**config.mk**
```make
export PLATFORM = asap7
export DESIGN_NAME = ip_tx_arbiter
export DESIGN_NICKNAME = d
export VERILOG_FILES = /design/src/rtl/ip_stack_pkg.sv /design/src/rtl/ip_tx_rr_pick.sv /design/src/rtl/ip_tx_arbiter.sv
export SDC_FILE = /design/constraint.sdc
export NUM_CORES = 1
export LEC_CHECK = 0
export BUFFER_PORTS_ARGS = -buffer_cell BUFx2_ASAP7_75t_R
export CAP_MARGIN = 0
export CORE_UTILIZATION = 40
export CORNER = TC
export DETAILED_ROUTE_END_ITERATION = 10
export PLACE_DENSITY_LB_ADDON = 0.3
export SYNTH_ARGS = -nofsm -noshare
export SYNTH_HDL_FRONTEND = slang
export SYNTH_SLANG_ARGS = --single-unit
```
**constraint.sdc**
```tcl
# times in ps, capacitances in fF
create_clock -name tx_axis_aclk -period 520 [get_ports tx_axis_aclk]
set_clock_uncertainty 15 [all_clocks]
set_input_delay 26 -clock tx_axis_aclk [delete_from_list [all_inputs] [get_ports tx_axis_aclk]]
set_output_delay 26 -clock tx_axis_aclk [all_outputs]
set_load 1 [all_outputs]
```
**src/rtl/ip_stack_pkg.sv**
```systemverilog
// ip_stack_pkg: definitions shared by the IP TX arbitration logic.
//   - IP protocol numbers driven on ip_send_type
//   - arbiter state encoding and source identifiers
//   - default AXIS widths of the TX payload path
package ip_stack_pkg;

  localparam int AXIS_DATA_W = 64;
  localparam int AXIS_KEEP_W = AXIS_DATA_W / 8;

  localparam logic [7:0] IP_PROTO_UDP  = 8'h11;
  localparam logic [7:0] IP_PROTO_ICMP = 8'h01;

  typedef enum logic [1:0] {
    IDLE      = 2'd0,
    PASS      = 2'd1,
    WAIT_DONE = 2'd2
  } arb_state_e;

  typedef enum logic {
    SRC_UDP  = 1'b0,
    SRC_ICMP = 1'b1
  } arb_src_e;

endpackage

```
**src/rtl/ip_tx_rr_pick.sv**
```systemverilog
// ip_tx_rr_pick: 2-way round-robin / priority picker.
// Ports:
//   req_i        [1:0] requests, bit 0 = UDP, bit 1 = ICMP
//   last_grant_i       source that completed the previous packet
//   prio_i             1 = ICMP wins every tie, 0 = round-robin
//   gnt_o        [1:0] one-hot grant (all zero when nothing requests)
module ip_tx_rr_pick
  import ip_stack_pkg::*;
(
  input  logic [1:0] req_i,
  input  arb_src_e   last_grant_i,
  input  logic       prio_i,
  output logic [1:0] gnt_o
);

  // Grant selection; on a tie the source that did not go last wins unless ICMP has priority.
  always_comb begin
    gnt_o = 2'b00;
    case (req_i)
      2'b01: gnt_o = 2'b01;
      2'b10: gnt_o = 2'b10;
      2'b11: begin
        if (prio_i) begin
          gnt_o = 2'b10;
        end else if (last_grant_i == SRC_ICMP) begin
          gnt_o = 2'b01;
        end else begin
          gnt_o = 2'b10;
        end
      end
      default: gnt_o = 2'b00;
    endcase
  end

endmodule

```
**src/rtl/ip_tx_arbiter.sv**
```systemverilog
// ip_tx_arbiter: packet-level arbiter sharing the us_ip_tx payload path between
// the UDP TX and ICMP TX streams. The granted stream is muxed straight through
// (no added latency); ip_send_type and the grant are held until us_ip_tx
// reports the frame done (or the done timeout expires).
// Ports:
//   tx_axis_aclk / tx_axis_areset    clock, synchronous active-high reset
//   udp_tx_axis_*  / icmp_tx_axis_*  upstream AXIS sources (tready out)
//   ip_tx_axis_*                     AXIS towards us_ip_tx (tready in)
//   ip_send_type                     protocol number of the granted source
//   ip_tx_done                       us_ip_tx end-of-frame pulse
//   grant_udp / grant_icmp           registered grant flags
//   timeout_err                      one-cycle pulse on forced release
module ip_tx_arbiter
  import ip_stack_pkg::*;
#(
  parameter int         DATA_W        = AXIS_DATA_W,
  parameter int         KEEP_W        = AXIS_KEEP_W,
  parameter logic [7:0] UDP_TYPE      = IP_PROTO_UDP,
  parameter logic [7:0] ICMP_TYPE     = IP_PROTO_ICMP,
  parameter int         ICMP_PRIORITY = 0,
  parameter int         DONE_TIMEOUT  = 1024
) (
  input  logic              tx_axis_aclk,
  input  logic              tx_axis_areset,
  input  logic [DATA_W-1:0] udp_tx_axis_tdata,
  input  logic [KEEP_W-1:0] udp_tx_axis_tkeep,
  input  logic              udp_tx_axis_tvalid,
  input  logic              udp_tx_axis_tlast,
  output logic              udp_tx_axis_tready,
  input  logic [DATA_W-1:0] icmp_tx_axis_tdata,
  input  logic [KEEP_W-1:0] icmp_tx_axis_tkeep,
  input  logic              icmp_tx_axis_tvalid,
  input  logic              icmp_tx_axis_tlast,
  output logic              icmp_tx_axis_tready,
  output logic [DATA_W-1:0] ip_tx_axis_tdata,
  output logic [KEEP_W-1:0] ip_tx_axis_tkeep,
  output logic              ip_tx_axis_tvalid,
  output logic              ip_tx_axis_tlast,
  input  logic              ip_tx_axis_tready,
  output logic [7:0]        ip_send_type,
  input  logic              ip_tx_done,
  output logic              grant_udp,
  output logic              grant_icmp,
  output logic              timeout_err
);

  // With DONE_TIMEOUT = 0 the counter only saturates and never forces a release.
  localparam int             CNT_W    = (DONE_TIMEOUT > 0) ? $clog2(DONE_TIMEOUT + 1) : 1;
  localparam bit             TO_EN    = (DONE_TIMEOUT != 0);
  localparam logic [CNT_W-1:0] CNT_LAST = (DONE_TIMEOUT > 0) ? CNT_W'(DONE_TIMEOUT - 1) : '0;
  localparam logic [CNT_W-1:0] CNT_MAX  = '1;

  arb_state_e       state_q, state_d;
  arb_src_e         last_grant_q, last_grant_d;
  logic             gnt_udp_q, gnt_udp_d;
  logic             gnt_icmp_q, gnt_icmp_d;
  logic [7:0]       send_type_q, send_type_d;
  logic             timeout_err_q, timeout_err_d;
  logic [CNT_W-1:0] cnt_q, cnt_d;

  logic [1:0] pick_gnt;
  logic       in_pass;
  logic       hs_last;

  ip_tx_rr_pick u_pick (
    .req_i        ({icmp_tx_axis_tvalid, udp_tx_axis_tvalid}),
    .last_grant_i (last_grant_q),
    .prio_i       (ICMP_PRIORITY != 0),
    .gnt_o        (pick_gnt)
  );

  assign in_pass = (state_q == PASS);
  assign hs_last = ip_tx_axis_tvalid & ip_tx_axis_tready & ip_tx_axis_tlast;

  // Datapath mux: the granted source is connected straight through only while in PASS.
  always_comb begin
    ip_tx_axis_tdata    = udp_tx_axis_tdata;
    ip_tx_axis_tkeep    = udp_tx_axis_tkeep;
    ip_tx_axis_tlast    = udp_tx_axis_tlast;
    ip_tx_axis_tvalid   = 1'b0;
    udp_tx_axis_tready  = 1'b0;
    icmp_tx_axis_tready = 1'b0;
    if (in_pass && gnt_icmp_q) begin
      ip_tx_axis_tdata    = icmp_tx_axis_tdata;
      ip_tx_axis_tkeep    = icmp_tx_axis_tkeep;
      ip_tx_axis_tlast    = icmp_tx_axis_tlast;
      ip_tx_axis_tvalid   = icmp_tx_axis_tvalid;
      icmp_tx_axis_tready = ip_tx_axis_tready;
    end else if (in_pass && gnt_udp_q) begin
      ip_tx_axis_tvalid  = udp_tx_axis_tvalid;
      udp_tx_axis_tready = ip_tx_axis_tready;
    end else begin
      ip_tx_axis_tvalid = 1'b0;
    end
  end

  // Next-state logic: arbitrate in IDLE, stream in PASS, wait for frame completion in WAIT_DONE.
  always_comb begin
    state_d       = state_q;
    last_grant_d  = last_grant_q;
    gnt_udp_d     = gnt_udp_q;
    gnt_icmp_d    = gnt_icmp_q;
    send_type_d   = send_type_q;
    timeout_err_d = 1'b0;
    cnt_d         = cnt_q;
    case (state_q)
      IDLE: begin
        cnt_d = '0;
        if (pick_gnt != 2'b00) begin
          gnt_udp_d   = pick_gnt[0];
          gnt_icmp_d  = pick_gnt[1];
          send_type_d = pick_gnt[1] ? ICMP_TYPE : UDP_TYPE;
          state_d     = PASS;
        end else begin
          gnt_udp_d  = 1'b0;
          gnt_icmp_d = 1'b0;
        end
      end
      PASS: begin
        cnt_d = '0;
        // A done pulse before the last beat belongs to an earlier frame and is ignored.
        if (hs_last) begin
          last_grant_d = gnt_icmp_q ? SRC_ICMP : SRC_UDP;
          if (ip_tx_done) begin
            gnt_udp_d  = 1'b0;
            gnt_icmp_d = 1'b0;
            state_d    = IDLE;
          end else begin
            state_d = WAIT_DONE;
          end
        end else begin
          state_d = PASS;
        end
      end
      WAIT_DONE: begin
        // Done wins over a coinciding timeout.
        if (ip_tx_done) begin
          gnt_udp_d  = 1'b0;
          gnt_icmp_d = 1'b0;
          cnt_d      = '0;
          state_d    = IDLE;
        end else if (TO_EN && (cnt_q == CNT_LAST)) begin
          gnt_udp_d     = 1'b0;
          gnt_icmp_d    = 1'b0;
          cnt_d         = '0;
          timeout_err_d = 1'b1;
          state_d       = IDLE;
        end else if (cnt_q != CNT_MAX) begin
          cnt_d = cnt_q + CNT_W'(1);
        end else begin
          cnt_d = cnt_q;
        end
      end
      default: begin
        gnt_udp_d  = 1'b0;
        gnt_icmp_d = 1'b0;
        cnt_d      = '0;
        state_d    = IDLE;
      end
    endcase
  end

  // State and control registers with synchronous reset.
  always_ff @(posedge tx_axis_aclk) begin
    if (tx_axis_areset) begin
      state_q       <= IDLE;
      last_grant_q  <= SRC_ICMP;
      gnt_udp_q     <= 1'b0;
      gnt_icmp_q    <= 1'b0;
      send_type_q   <= UDP_TYPE;
      timeout_err_q <= 1'b0;
      cnt_q         <= '0;
    end else begin
      state_q       <= state_d;
      last_grant_q  <= last_grant_d;
      gnt_udp_q     <= gnt_udp_d;
      gnt_icmp_q    <= gnt_icmp_d;
      send_type_q   <= send_type_d;
      timeout_err_q <= timeout_err_d;
      cnt_q         <= cnt_d;
    end
  end

  assign ip_send_type = send_type_q;
  assign grant_udp    = gnt_udp_q;
  assign grant_icmp   = gnt_icmp_q;
  assign timeout_err  = timeout_err_q;

endmodule

```
==> results of run 1 <==
-- Yosys cell counts, types with 3 or more instances --
library cell	count
AND2x2_ASAP7_75t_R	78
AO21x1_ASAP7_75t_R	77
BUFx2_ASAP7_75t_R	24
DFFHQNx1_ASAP7_75t_R	18
INVx1_ASAP7_75t_R	18
OR3x1_ASAP7_75t_R	10
NAND2x1_ASAP7_75t_R	8
AND3x1_ASAP7_75t_R	4
OAI21x1_ASAP7_75t_R	4
OR4x1_ASAP7_75t_R	4
NOR2x1_ASAP7_75t_R	3
OA21x2_ASAP7_75t_R	3
-- worst max-delay path: stages (launching register included) --
cell                  delay, ps
DFFHQNx1_ASAP7_75t_R         81
INVx1_ASAP7_75t_R            33
AND3x1_ASAP7_75t_R           30
BUFx3_ASAP7_75t_R            70
AND2x2_ASAP7_75t_R           44
AO21x1_ASAP7_75t_R           16
BUFx2_ASAP7_75t_R            19
-- final cells by class --
cell class	instances	area (um^2)
tie cells	7	0.306
well taps	60	1.75
fillers	439	22.0
repair buffers	236	17.3
multi-input cells	211	19.6
flip-flops and latches	18	5.25
clock buffers	4	0.335
inverters	19	0.846
-- routing by layer --
metal | GRT usage [%] | vias to the layer above
M7 | 0 | -
M4 | 7.66 | 150
M1 | - | 1353
M5 | 7.70 | 0
M6 | 0 | 0
M3 | 22.8 | 355
M2 | 23.1 | 1630
-- cell families after synthesis --
| family | Yosys count |
|---|---|
| compound gates | 95 |
| other cells | 2 |
| flops | 18 |
| xor+xnor | 2 |
| buf+inv | 46 |
| simple gates | 114 |
-- stage by stage --
step,setup slack [ps],util (%),cells
after floorplan,257,-,282
after global placement,186,66.5,548
after detailed placement,182,66.5,548
after CTS,126,67.3,555
after global routing,105,67.3,555
final,122,67.3,555
-- power groups by stage --
stage	registers, W	clock network (W)	logic, W
after floorplan	0.0000434	0	0.0000238
after global placement	0.0000438	0	0.0000568
after detailed placement	0.0000439	0	0.0000573
after CTS	0.0000421	0.0000225	0.0000578
after global routing	0.0000421	0.0000234	0.0000603
final	0.0000421	0.0000227	0.0000576
-- registers in the layout (all words and copies together), names as in the netlist --
signal / flops
state_q: 2
ip_send_type: 1
cnt_q: 11
timeout_err: 1
grant_icmp: 1
last_grant_q: 1
grant_udp: 1
-- worst paths after layout --
check                           slack [ps]                     from                        end
worst min-delay path                 -0.04           tx_axis_areset  last_grant_q$_SDFFE_PP1P_
worst max-delay path                   122  state_q[0]$_SDFFE_PP0P_       ip_tx_axis_tdata[51]
worst max register to register         227    cnt_q[1]$_SDFFE_PP0P_    grant_icmp$_SDFFE_PP0P_
worst min register to register          43    cnt_q[3]$_SDFFE_PP0P_      cnt_q[3]$_SDFFE_PP0P_
-- repair_timing --
item / in CTS / in global routing
endpoints found under the hold margin: 4 / 0
endpoints found under the setup margin: 0 / 0
setup buffers: 0 / 0
hold buffers: 3 / 0
==> impl_metrics.env, run 1 <==
export IMPL_m4RoutedLength_um=203
export IMPL_setup_total_negative_slack_ps=0
export IMPL_report_final_hold_viol_count=1
export IMPL_most_common_layout_cells="BUFx2_ASAP7_75t_R (237), AND2x2_ASAP7_75t_R (78), AO21x1_ASAP7_75t_R (77)"
export IMPL_mean_area_per_synthesized_cell_um2=0.101
export IMPL_maximum_buffer_depth_of_the_clock_tree=2
export IMPL_cts_buffers=3
export IMPL_postSynth_topFlopCell="DFFHQNx1_ASAP7_75t_R"
export IMPL_dr_pass1_iters=4
export IMPL_netlist_area_pre_place_um2=27.9
export IMPL_share_comb_of_total_power_pct=47.1
export IMPL_post_route_cell_area_um2=45.3
export IMPL_io_buffers=231
export IMPL_failed_checks="hold timing"
export IMPL_max_vdd_ir_drop_uv=866
export IMPL_fin_nets=648
export IMPL_first_global_vias=3217
export IMPL_top_layer_used="M5"
export IMPL_cts_resized=0
export IMPL_synthCells=277
export IMPL_clk_latency_worst_skew_pair_ps=46
export IMPL_cts_tree="built"
export IMPL_vias=3488
export IMPL_synth_cell_types=28
export IMPL_wl_um=1140
export IMPL_die_x_um=10.3
export IMPL_register_area_share_after_synthesis_pct=18.8
export IMPL_power_density_nw_per_um2=2700
export IMPL_first_pass_grt_wire_length_um=1700
export IMPL_wire_per_inst_um=2.06
export IMPL_core_region_area_um2=67.4
export IMPL_ys_ff_latch=18
export IMPL_cts_sink_count=18
export IMPL_switching_share_pct=28.4
export IMPL_postRouteAntennaNets=0
export IMPL_period_share_pct=76.5
export IMPL_finalWorstPathRequiredPeriod_ps=398
export IMPL_setup_worst_path_start_class="flop"
export IMPL_cp_data_arrival_time_ps=357
export IMPL_synth_adder_area_share_pct=0
export IMPL_dieHeight_um=10.3
export IMPL_detailed_place_area_um2=44.8
export IMPL_area_fraction_in_compound_gates_after_synthesis_pct=32.6
export IMPL_ctsRootBufferMaster="BUFx2_ASAP7_75t_R"
export IMPL_setup_viol=0
export IMPL_synthesis_to_finish_area_growth_pct=62.7
export IMPL_gp_weighted_congestion=0.606
export IMPL_run_status="complete, but fails checks"
export IMPL_static_leakage_power_nw=43.3
export IMPL_async_reset_ff_share_pct=0
export IMPL_clock_power_share_pct=18.5
export IMPL_most_common_library_cell_in_the_layout_ignoring_fill_and_taps="BUFx2_ASAP7_75t_R"
export IMPL_net_switching_w=0.0000347
export IMPL_post_dp_hpwl_um=1000
export IMPL_clkSlewWorstSetupHoldPaths_ps=33
export IMPL_max_slew_worst_pin_slew_ps=161
export IMPL_placement_rows=30
export IMPL_die_area_um2=107
export IMPL_maximum_number_of_pins_on_one_net_before_global_route_repair=74
export IMPL_start_util_pct=41.4
export IMPL_crit_required_ps=479
export IMPL_main_combinational_cell_family_by_area_after_synthesis="simple AND/OR/NAND/NOR gates"
export IMPL_post_drt_via_cell_ratio=6.28
export IMPL_unrepaired_setup_endpoints_after_global_routing="no"
export IMPL_grt_ovfl_total=0
export IMPL_totalPowerFinal_w=0.000122
export IMPL_ys_warnings_count=1
export IMPL_slew_violations=0
export IMPL_post_route_cells_drive_above_1_share_pct=66.7
export IMPL_antennaDiodeCount=0
export IMPL_hold_class="in2reg"
export IMPL_seq_power_share_pct=34.4
export IMPL_power_internal_w=0.0000876
export IMPL_max_cap_viol_count=0
export IMPL_rr_worst_depth=5
export IMPL_boundaryPins=239
export IMPL_synthSimpleGateAreaFrac_pct=36.4
export IMPL_track_usage_pct=12.4
export IMPL_cp_end_kind="primary output"
export IMPL_wl_m2_um=325
export IMPL_fin_worst_hold_slack_ps=-0.0437
export IMPL_synth_top_cell_area_share_pct=24.5
export IMPL_setup_worst_path_class="reg2out"
export IMPL_max_freq_mhz=2510
export IMPL_cts_htree_levels=1
export IMPL_ranking_of_synthesized_cells_by_area="AND2x2_ASAP7_75t_R (24%), AO21x1_ASAP7_75t_R (24%), DFFHQNx1_ASAP7_75t_R (19%)"
export IMPL_netlist_top_cell_by_area="AND2x2_ASAP7_75t_R"
export IMPL_dr_wl_m3_um=475
export IMPL_synthXorXnorAreaFrac_pct=1.15
export IMPL_min_path_cells=3
export IMPL_slew_headroom_pct=49.6
export IMPL_drt_initial_drc_count=137
export IMPL_worst_path_max_fanout=73
export IMPL_post_route_drc_count=0
(Power assumes the default switching activity.)
==> inputs of run 2 (changes only) <==
--- a/config.mk
+++ b/config.mk
@@ -7,7 +7,7 @@
 export LEC_CHECK = 0
 export BUFFER_PORTS_ARGS = -buffer_cell BUFx2_ASAP7_75t_R
 export CAP_MARGIN = 0
-export CORE_UTILIZATION = 40
+export CORE_UTILIZATION = 37
 export CORNER = TC
 export DETAILED_ROUTE_END_ITERATION = 10
 export PLACE_DENSITY_LB_ADDON = 0.3
==> constraint.sdc (replaced) <==
# times in ps, capacitances in fF
create_clock -name tx_axis_aclk -period 410 [get_ports tx_axis_aclk]
set_clock_uncertainty 15 [all_clocks]
set_input_delay 20.5 -clock tx_axis_aclk [delete_from_list [all_inputs] [get_ports tx_axis_aclk]]
set_output_delay 20.5 -clock tx_axis_aclk [all_outputs]
set_load 1 [all_outputs]
==> run 2 against run 1 <==
Sequential share of layout area shrank 0.089 points; the flow now finishes without violations; combinational power grew 28%; non-clock buffer count grew 4; sequential cell count is the same; utilization shrank 4.1 points; critical endpoint is now ip_tx_axis_tdata[48].
==> impl_metrics.env, run 2 (same netlist as run 1, synthesis figures left out) <==
export IMPL_run_status="complete, no violations"
export IMPL_largest_register_ff_count=11
export IMPL_boundaryPins=239
export IMPL_slew_headroom_pct=41.8
export IMPL_die_area_um2=114
export IMPL_synthesis_to_finish_area_growth_pct=63.9
export IMPL_fin_nets=652
export IMPL_ff2ff_setup_slack_ps=110
export IMPL_max_cap_viol_count=0
export IMPL_antennaDiodeCount=0
export IMPL_core_region_area_um2=72.3
export IMPL_gp_weighted_congestion=0.587
export IMPL_drt_initial_drc_count=123
export IMPL_track_usage_pct=11.0
export IMPL_setup_viol=0
export IMPL_worst_path_max_fanout=68
export IMPL_clock_power_share_pct=18.1
export IMPL_max_freq_mhz=2620
export IMPL_cts_sink_count=18
export IMPL_wl_m2_um=341
export IMPL_postRouteAntennaNets=0
export IMPL_m4RoutedLength_um=190
export IMPL_top_register="cnt_q"
export IMPL_period_share_pct=93.1
export IMPL_most_common_library_cell_in_the_layout_ignoring_fill_and_taps="BUFx2_ASAP7_75t_R"
export IMPL_clk_latency_worst_skew_pair_ps=45
export IMPL_cp_data_arrival_time_ps=346
export IMPL_start_util_pct=38.5
export IMPL_r2r_start="state_q[1]$_SDFFE_PP0P_"
export IMPL_seq_power_share_pct=34.3
export IMPL_min_path_cells=3
export IMPL_report_final_hold_viol_count=0
export IMPL_largestRegisters="cnt_q x11, state_q x2"
export IMPL_placement_rows=31
export IMPL_io_buffers=231
export IMPL_grt_ovfl_total=0
export IMPL_die_x_um=10.7
export IMPL_holdPathEnd="grant_udp$_SDFFE_PP0P_"
export IMPL_crit_required_ps=375
export IMPL_first_pass_grt_wire_length_um=1600
export IMPL_net_switching_w=0.0000438
export IMPL_cts_tree="built"
export IMPL_maximum_number_of_pins_on_one_net_before_global_route_repair=73
export IMPL_dieHeight_um=10.7
export IMPL_post_route_drc_count=0
export IMPL_cts_htree_levels=1
export IMPL_power_internal_w=0.000111
export IMPL_most_common_layout_cells="BUFx2_ASAP7_75t_R (241), AND2x2_ASAP7_75t_R (78), AO21x1_ASAP7_75t_R (77)"
export IMPL_setup_worst_path_class="reg2out"
export IMPL_top_layer_used="M5"
export IMPL_share_comb_of_total_power_pct=47.5
export IMPL_maximum_buffer_depth_of_the_clock_tree=2
export IMPL_power_density_nw_per_um2=3400
export IMPL_crit_path_start="state_q[0]$_SDFFE_PP0P_"
export IMPL_max_slew_worst_pin_slew_ps=186
export IMPL_vias=3450
export IMPL_setup_total_negative_slack_ps=0
export IMPL_slew_violations=0
export IMPL_dr_wl_m3_um=440
export IMPL_post_cts_setup_buffer_count=0
export IMPL_post_dp_hpwl_um=965
export IMPL_setup_worst_path_start_class="flop"
export IMPL_wire_per_inst_um=2.00
export IMPL_cp_end_kind="primary output"
export IMPL_final_core_util_pct=63.2
export IMPL_cts_buffers=3
export IMPL_dr_pass1_iters=4
export IMPL_wl_um=1120
export IMPL_static_leakage_power_nw=43.7
export IMPL_clkSlewWorstSetupHoldPaths_ps=32
export IMPL_switching_share_pct=28.2
export IMPL_layout_filler_cells=429
export IMPL_hold_class="in2reg"
export IMPL_hold_path_origin="udp_tx_axis_tvalid"
export IMPL_ctsRootBufferMaster="BUFx2_ASAP7_75t_R"
export IMPL_rr_worst_depth=6
export IMPL_finalWorstPathRequiredPeriod_ps=382
export IMPL_post_drt_via_cell_ratio=6.15
export IMPL_r2r_end="state_q[1]$_SDFFE_PP0P_"
export IMPL_post_route_cells_drive_above_1_share_pct=66.9
export IMPL_max_vdd_ir_drop_uv=1940
export IMPL_first_global_vias=3238
export IMPL_unrepaired_setup_endpoints_after_global_routing="no"
-- run 2: cell count changes in the layout (fill, tap and decap cells not counted), sizes merged --
cell | before | now
BUF | 240 | 244
-- run 2: final cells by class --
type                    instances  area, um^2  share of cell area (%)
repair buffers                240        17.6                    38.5
tie cells                       7       0.306                   0.670
multi-input cells             211        19.6                    42.8
inverters                      19       0.846                    1.85
flip-flops and latches         18        5.25                    11.5
well taps                      62        1.81                    3.96
clock buffers                   4       0.335                   0.734
-- run 2: per-layer routing --
layer,up-vias,GRT usage [%]
M5,0,6.68
M1,1361,-
M4,150,5.99
M7,-,0
M2,1628,21.4
M3,311,20.3
M6,0,0
-- run 2: stage by stage --
stage	hold WS [ps]	cells	total power, W	setup slack [ps]	area (um^2)
4_1_cts	1.35	561	0.000155	37.7	45.7
5_1_grt	1.24	561	0.000160	16.5	45.7
6_report	1.52	561	0.000155	28.1	45.7
3_5_place_dp	33.5	550	0.000128	93.0	44.8
2_1_floorplan	11.2	282	0.0000852	149	28.1
3_3_place_gp	33.7	550	0.000128	100	44.8
-- run 2: power groups by stage --
stage               sequential (W)  combinational, W  clock [W]
floorplan                0.0000551         0.0000302          0
global placement         0.0000556         0.0000723          0
detailed placement       0.0000556         0.0000727          0
CTS                      0.0000534         0.0000739  0.0000283
global route             0.0000534         0.0000770  0.0000295
finish                   0.0000534         0.0000738  0.0000282
-- run 2: worst max path at each step --
stage | slack, ps | to
2_1_floorplan | 149 | cnt_q[2]$_SDFFE_PP0P_
3_3_place_gp | 100 | ip_tx_axis_tdata[55]
3_5_place_dp | 93 | ip_tx_axis_tdata[48]
4_1_cts | 38 | ip_tx_axis_tdata[48]
5_1_grt | 16 | ip_tx_axis_tdata[48]
6_report | 28 | ip_tx_axis_tdata[48]
-- run 2: what timing repair did --
action,4_1_cts,5_1_grt
hold buffers,7,0
resized for setup,0,0
endpoints found under the hold margin,5,0
-- run 2: worst max-delay path: stages, from the launching register on --
cell and delay, ps:
DFFHQNx1_ASAP7_75t_R 80, INVx1_ASAP7_75t_R 34, AND3x1_ASAP7_75t_R 49, BUFx6f_ASAP7_75t_R 45
AND2x2_ASAP7_75t_R 36, AO21x1_ASAP7_75t_R 17, BUFx2_ASAP7_75t_R 20
==> inputs of run 3 (changes only) <==
--- a/config.mk
+++ b/config.mk
@@ -5,10 +5,13 @@
 export SDC_FILE = /design/constraint.sdc
 export NUM_CORES = 1
 export LEC_CHECK = 0
+export ABC_AREA = 1
 export BUFFER_PORTS_ARGS = -buffer_cell BUFx2_ASAP7_75t_R
 export CAP_MARGIN = 0
-export CORE_UTILIZATION = 37
+export CORE_MARGIN = 2
+export CORE_UTILIZATION = 39
 export CORNER = TC
+export CTS_BUF_LIST = BUFx4_ASAP7_75t_R BUFx8_ASAP7_75t_R
 export DETAILED_ROUTE_END_ITERATION = 10
 export PLACE_DENSITY_LB_ADDON = 0.3
 export SYNTH_ARGS = -nofsm -noshare
==> run 3 against run 2 <==
Routed wire length rose by 26%; combinational power increased by 13%; largest power group unchanged; sequential cell count is the same; largest cell class unchanged; via count rose by 7.6%; global-route usage shrank 1.1 points; non-clock buffer count grew 4; hold slack improved by 6.4 ps; critical endpoint is now ip_tx_axis_tkeep[7]; critical path depth is the same; register-to-register slack worse by 6 ps.
==> impl_metrics.env, run 3 <==
export IMPL_run_status="complete, no violations"
export IMPL_preCtsSetupSlack_ps=104
export IMPL_multiInputGateArea_um2=20.7
export IMPL_rr_worst_depth=8
export IMPL_gp_weighted_congestion=0.600
export IMPL_r2r_start="cnt_q[0]$_SDFFE_PP0P_"
export IMPL_vias=3712
export IMPL_start_util_pct=41.0
export IMPL_antennaDiodeCount=0
export IMPL_post_drt_via_cell_ratio=6.48
export IMPL_postRouteAntennaNets=0
export IMPL_async_reset_ff_share_pct=0
export IMPL_register_area_share_after_synthesis_pct=17.8
export IMPL_ff2ff_setup_slack_ps=104
export IMPL_synth_commonest_cells="AO21x1_ASAP7_75t_R (77), AND3x1_ASAP7_75t_R (76), BUFx2_ASAP7_75t_R (31), INVx1_ASAP7_75t_R (21), DFFHQNx1_ASAP7_75t_R (18)"
export IMPL_synth_adder_area_share_pct=0
export IMPL_report_final_hold_viol_count=0
export IMPL_hold_path_origin="tx_axis_areset"
export IMPL_track_usage_pct=9.95
export IMPL_finalWorstPathRequiredPeriod_ps=355
export IMPL_post_cts_setup_buffer_count=0
export IMPL_max_cap_viol_count=0
export IMPL_critical_path_slowest_cell="DFFHQNx1_ASAP7_75t_R"
export IMPL_ys_warnings_count=1
export IMPL_most_common_layout_cells="BUFx2_ASAP7_75t_R (238), AO21x1_ASAP7_75t_R (77), AND3x1_ASAP7_75t_R (76)"
export IMPL_synthesis_to_finish_area_growth_pct=60.8
export IMPL_max_slew_worst_pin_slew_ps=114
export IMPL_most_common_library_cell_in_the_layout_ignoring_fill_and_taps="BUFx2_ASAP7_75t_R"
export IMPL_post_route_cells_drive_above_1_share_pct=52.8
export IMPL_min_path_cells=4
export IMPL_cts_buffers=3
export IMPL_post_dp_hpwl_um=1220
export IMPL_maximum_number_of_pins_on_one_net_before_global_route_repair=49
export IMPL_crit_required_ps=375
export IMPL_slew_headroom_pct=64.5
export IMPL_post_route_drc_count=0
export IMPL_cts_htree_levels=1
export IMPL_cp_data_arrival_time_ps=320
export IMPL_cts_resized=0
export IMPL_wl_um=1410
export IMPL_worst_path_largest_cell_delay_ps=68
export IMPL_crit_chain="INVx1 > NOR2x1 > BUFx3 > AND3x1 > AO21x1 > BUFx2"
export IMPL_wire_per_inst_um=2.46
export IMPL_slew_violations=0
export IMPL_cts_hold_repair_buffers=7
export IMPL_clkSlewWorstSetupHoldPaths_ps=21
export IMPL_power_density_nw_per_um2=3690
export IMPL_boundaryPins=239
export IMPL_worst_path_max_fanout=42
export IMPL_grt_ovfl_total=0
export IMPL_mean_area_per_synthesized_cell_um2=0.102
export IMPL_layout_filler_cells=408
export IMPL_first_pass_grt_wire_length_um=2040
export IMPL_ranking_of_synthesized_cells_by_area="AO21x1_ASAP7_75t_R (23%), AND3x1_ASAP7_75t_R (23%), DFFHQNx1_ASAP7_75t_R (18%)"
export IMPL_io_buffers=231
export IMPL_setup_worst_path_start_class="flop"
export IMPL_r2r_end="cnt_q[1]$_SDFFE_PP0P_"
export IMPL_dr_pass1_iters=4
export IMPL_cts_sink_count=18
export IMPL_ctsRootBufferMaster="BUFx4_ASAP7_75t_R"
export IMPL_synthSimpleGateAreaFrac_pct=36.0
export IMPL_core_region_area_um2=71.9
export IMPL_drt_initial_drc_count=193
export IMPL_worst_path_buf_inv=3
export IMPL_netlist_area_pre_place_um2=29.4
export IMPL_synth_cell_types=22
export IMPL_netlist_top_cell_by_area="AO21x1_ASAP7_75t_R"
export IMPL_largest_register_ff_count=11
export IMPL_fin_nets=664
export IMPL_first_global_vias=3373
export IMPL_max_vdd_ir_drop_uv=1090
export IMPL_cp_end_kind="primary output"
export IMPL_placement_rows=31
export IMPL_setup_viol=0
export IMPL_ff_latch_area_um2=5.25
export IMPL_synthXorXnorAreaFrac_pct=3.81
export IMPL_dieHeight_um=12.7
export IMPL_main_combinational_cell_family_by_area_after_synthesis="simple AND/OR/NAND/NOR gates"
export IMPL_postSynth_topFlopCell="DFFHQNx1_ASAP7_75t_R"
export IMPL_setup_worst_path_class="reg2out"
export IMPL_setup_total_negative_slack_ps=0
export IMPL_largestRegisters="cnt_q x11, state_q x2"
export IMPL_hold_class="in2reg"
export IMPL_die_area_um2=161
export IMPL_max_freq_mhz=2810
export IMPL_die_x_um=12.7
export IMPL_synth_most_common_cell="AO21x1_ASAP7_75t_R"
export IMPL_clk_latency_worst_skew_pair_ps=51
export IMPL_top_register="cnt_q"
export IMPL_timing_critical_path_max_delay_family="buffers and inverters"
export IMPL_unrepaired_setup_endpoints_after_global_routing="no"
export IMPL_synthCells=290
export IMPL_cts_tree="built"
export IMPL_ys_ff_latch=18
export IMPL_holdPathEnd="state_q[1]$_SDFFE_PP0P_"
export IMPL_area_fraction_in_compound_gates_after_synthesis_pct=30.4
export IMPL_fin_ws_ps=54.5
export IMPL_period_share_pct=86.7
export IMPL_static_leakage_power_nw=40.6
export IMPL_maximum_buffer_depth_of_the_clock_tree=2
export IMPL_synth_top_cell_area_share_pct=22.9
[run 3: cell types whose count changed after synthesis, moves of 3 or more]
cell                 before  now
AND2x2_ASAP7_75t_R       78    3
NAND2x1_ASAP7_75t_R       8    3
AOI21x1_ASAP7_75t_R       2   14
AND3x1_ASAP7_75t_R        4   76
INVx1_ASAP7_75t_R        18   21
OR3x1_ASAP7_75t_R        10    6
NOR2x1_ASAP7_75t_R        3   15
BUFx2_ASAP7_75t_R        24   31
OR4x1_ASAP7_75t_R         4    0
XNOR2x2_ASAP7_75t_R       0    4
NAND2x2_ASAP7_75t_R       0    5
NOR2x2_ASAP7_75t_R        0    3
[run 3: kinds of logic after synthesis]
logic type      count (synthesis)
xor+xnor                        7
compound gates                 96
buf+inv                        53
simple gates                  114
other cells                     2
flops                          18
[run 3: worst reg2reg max path, stage delays in order, from the launching register on]
cell,delay (ps)
DFFHQNx1_ASAP7_75t_R,71
NOR2x2_ASAP7_75t_R,24
NAND2x2_ASAP7_75t_R,24
NOR2x2_ASAP7_75t_R,20
NAND2x2_ASAP7_75t_R,20
NOR2x2_ASAP7_75t_R,19
AOI21x1_ASAP7_75t_R,35
NAND2x2_ASAP7_75t_R,41
AOI21x1_ASAP7_75t_R,24
[run 3: power breakdown]
part	leakage, nW	internal, W	switching (W)
sequential	3.95	0.0000527	0.000000699
combinational	36.0	0.0000477	0.0000357
clock	0.597	0.0000214	0.0000165
total	40.6	0.000122	0.0000529
[run 3: final cells by class]
class / count / area share, %
Multi-Input combinational cell: 217 / 43.7
Timing Repair Buffer: 244 / 37.8
Sequential cell: 18 / 11.1
Tap cell: 62 / 3.82
Inverter: 21 / 2.00
Clock buffer: 4 / 1.02
Tie cell: 7 / 0.647
[run 3: worst max path at each step]
stage	cells past startpoint	to	start
finish	6	ip_tx_axis_tkeep[7]	state_q[1]$_SDFFE_PP0P_
global route	6	ip_tx_axis_tdata[10]	state_q[1]$_SDFFE_PP0P_
CTS	6	ip_tx_axis_tkeep[7]	state_q[1]$_SDFFE_PP0P_
detailed placement	8	cnt_q[1]$_SDFFE_PP0P_	cnt_q[0]$_SDFFE_PP0P_
global placement	8	state_q[1]$_SDFFE_PP0P_	cnt_q[0]$_SDFFE_PP0P_
floorplan	9	cnt_q[0]$_SDFFE_PP0P_	cnt_q[0]$_SDFFE_PP0P_
[run 3: metrics by stage]
stage               utilization, %  power (W)  hold WS [ps]  area [um^2]  instances
finish                        65.9   0.000175          7.88         47.3        573
global route                  65.9   0.000180          10.4         47.3        573
CTS                           65.9   0.000175          7.68         47.3        573
detailed placement            64.5   0.000138          32.8         46.3        562
global placement              64.5   0.000138          32.0         46.3        562
floorplan                        -  0.0000936          17.1         29.7        295
[run 3: layer usage]
metal  up-vias  global-route usage [%]  routed length (um)
M1        1432                       -                   -
M2        1757                    19.9                 461
M3         387                    16.8                 543
M4         136                    5.95                 231
M5           0                    6.68                 174
M6           0                       0                   0
M7           -                       0                   0
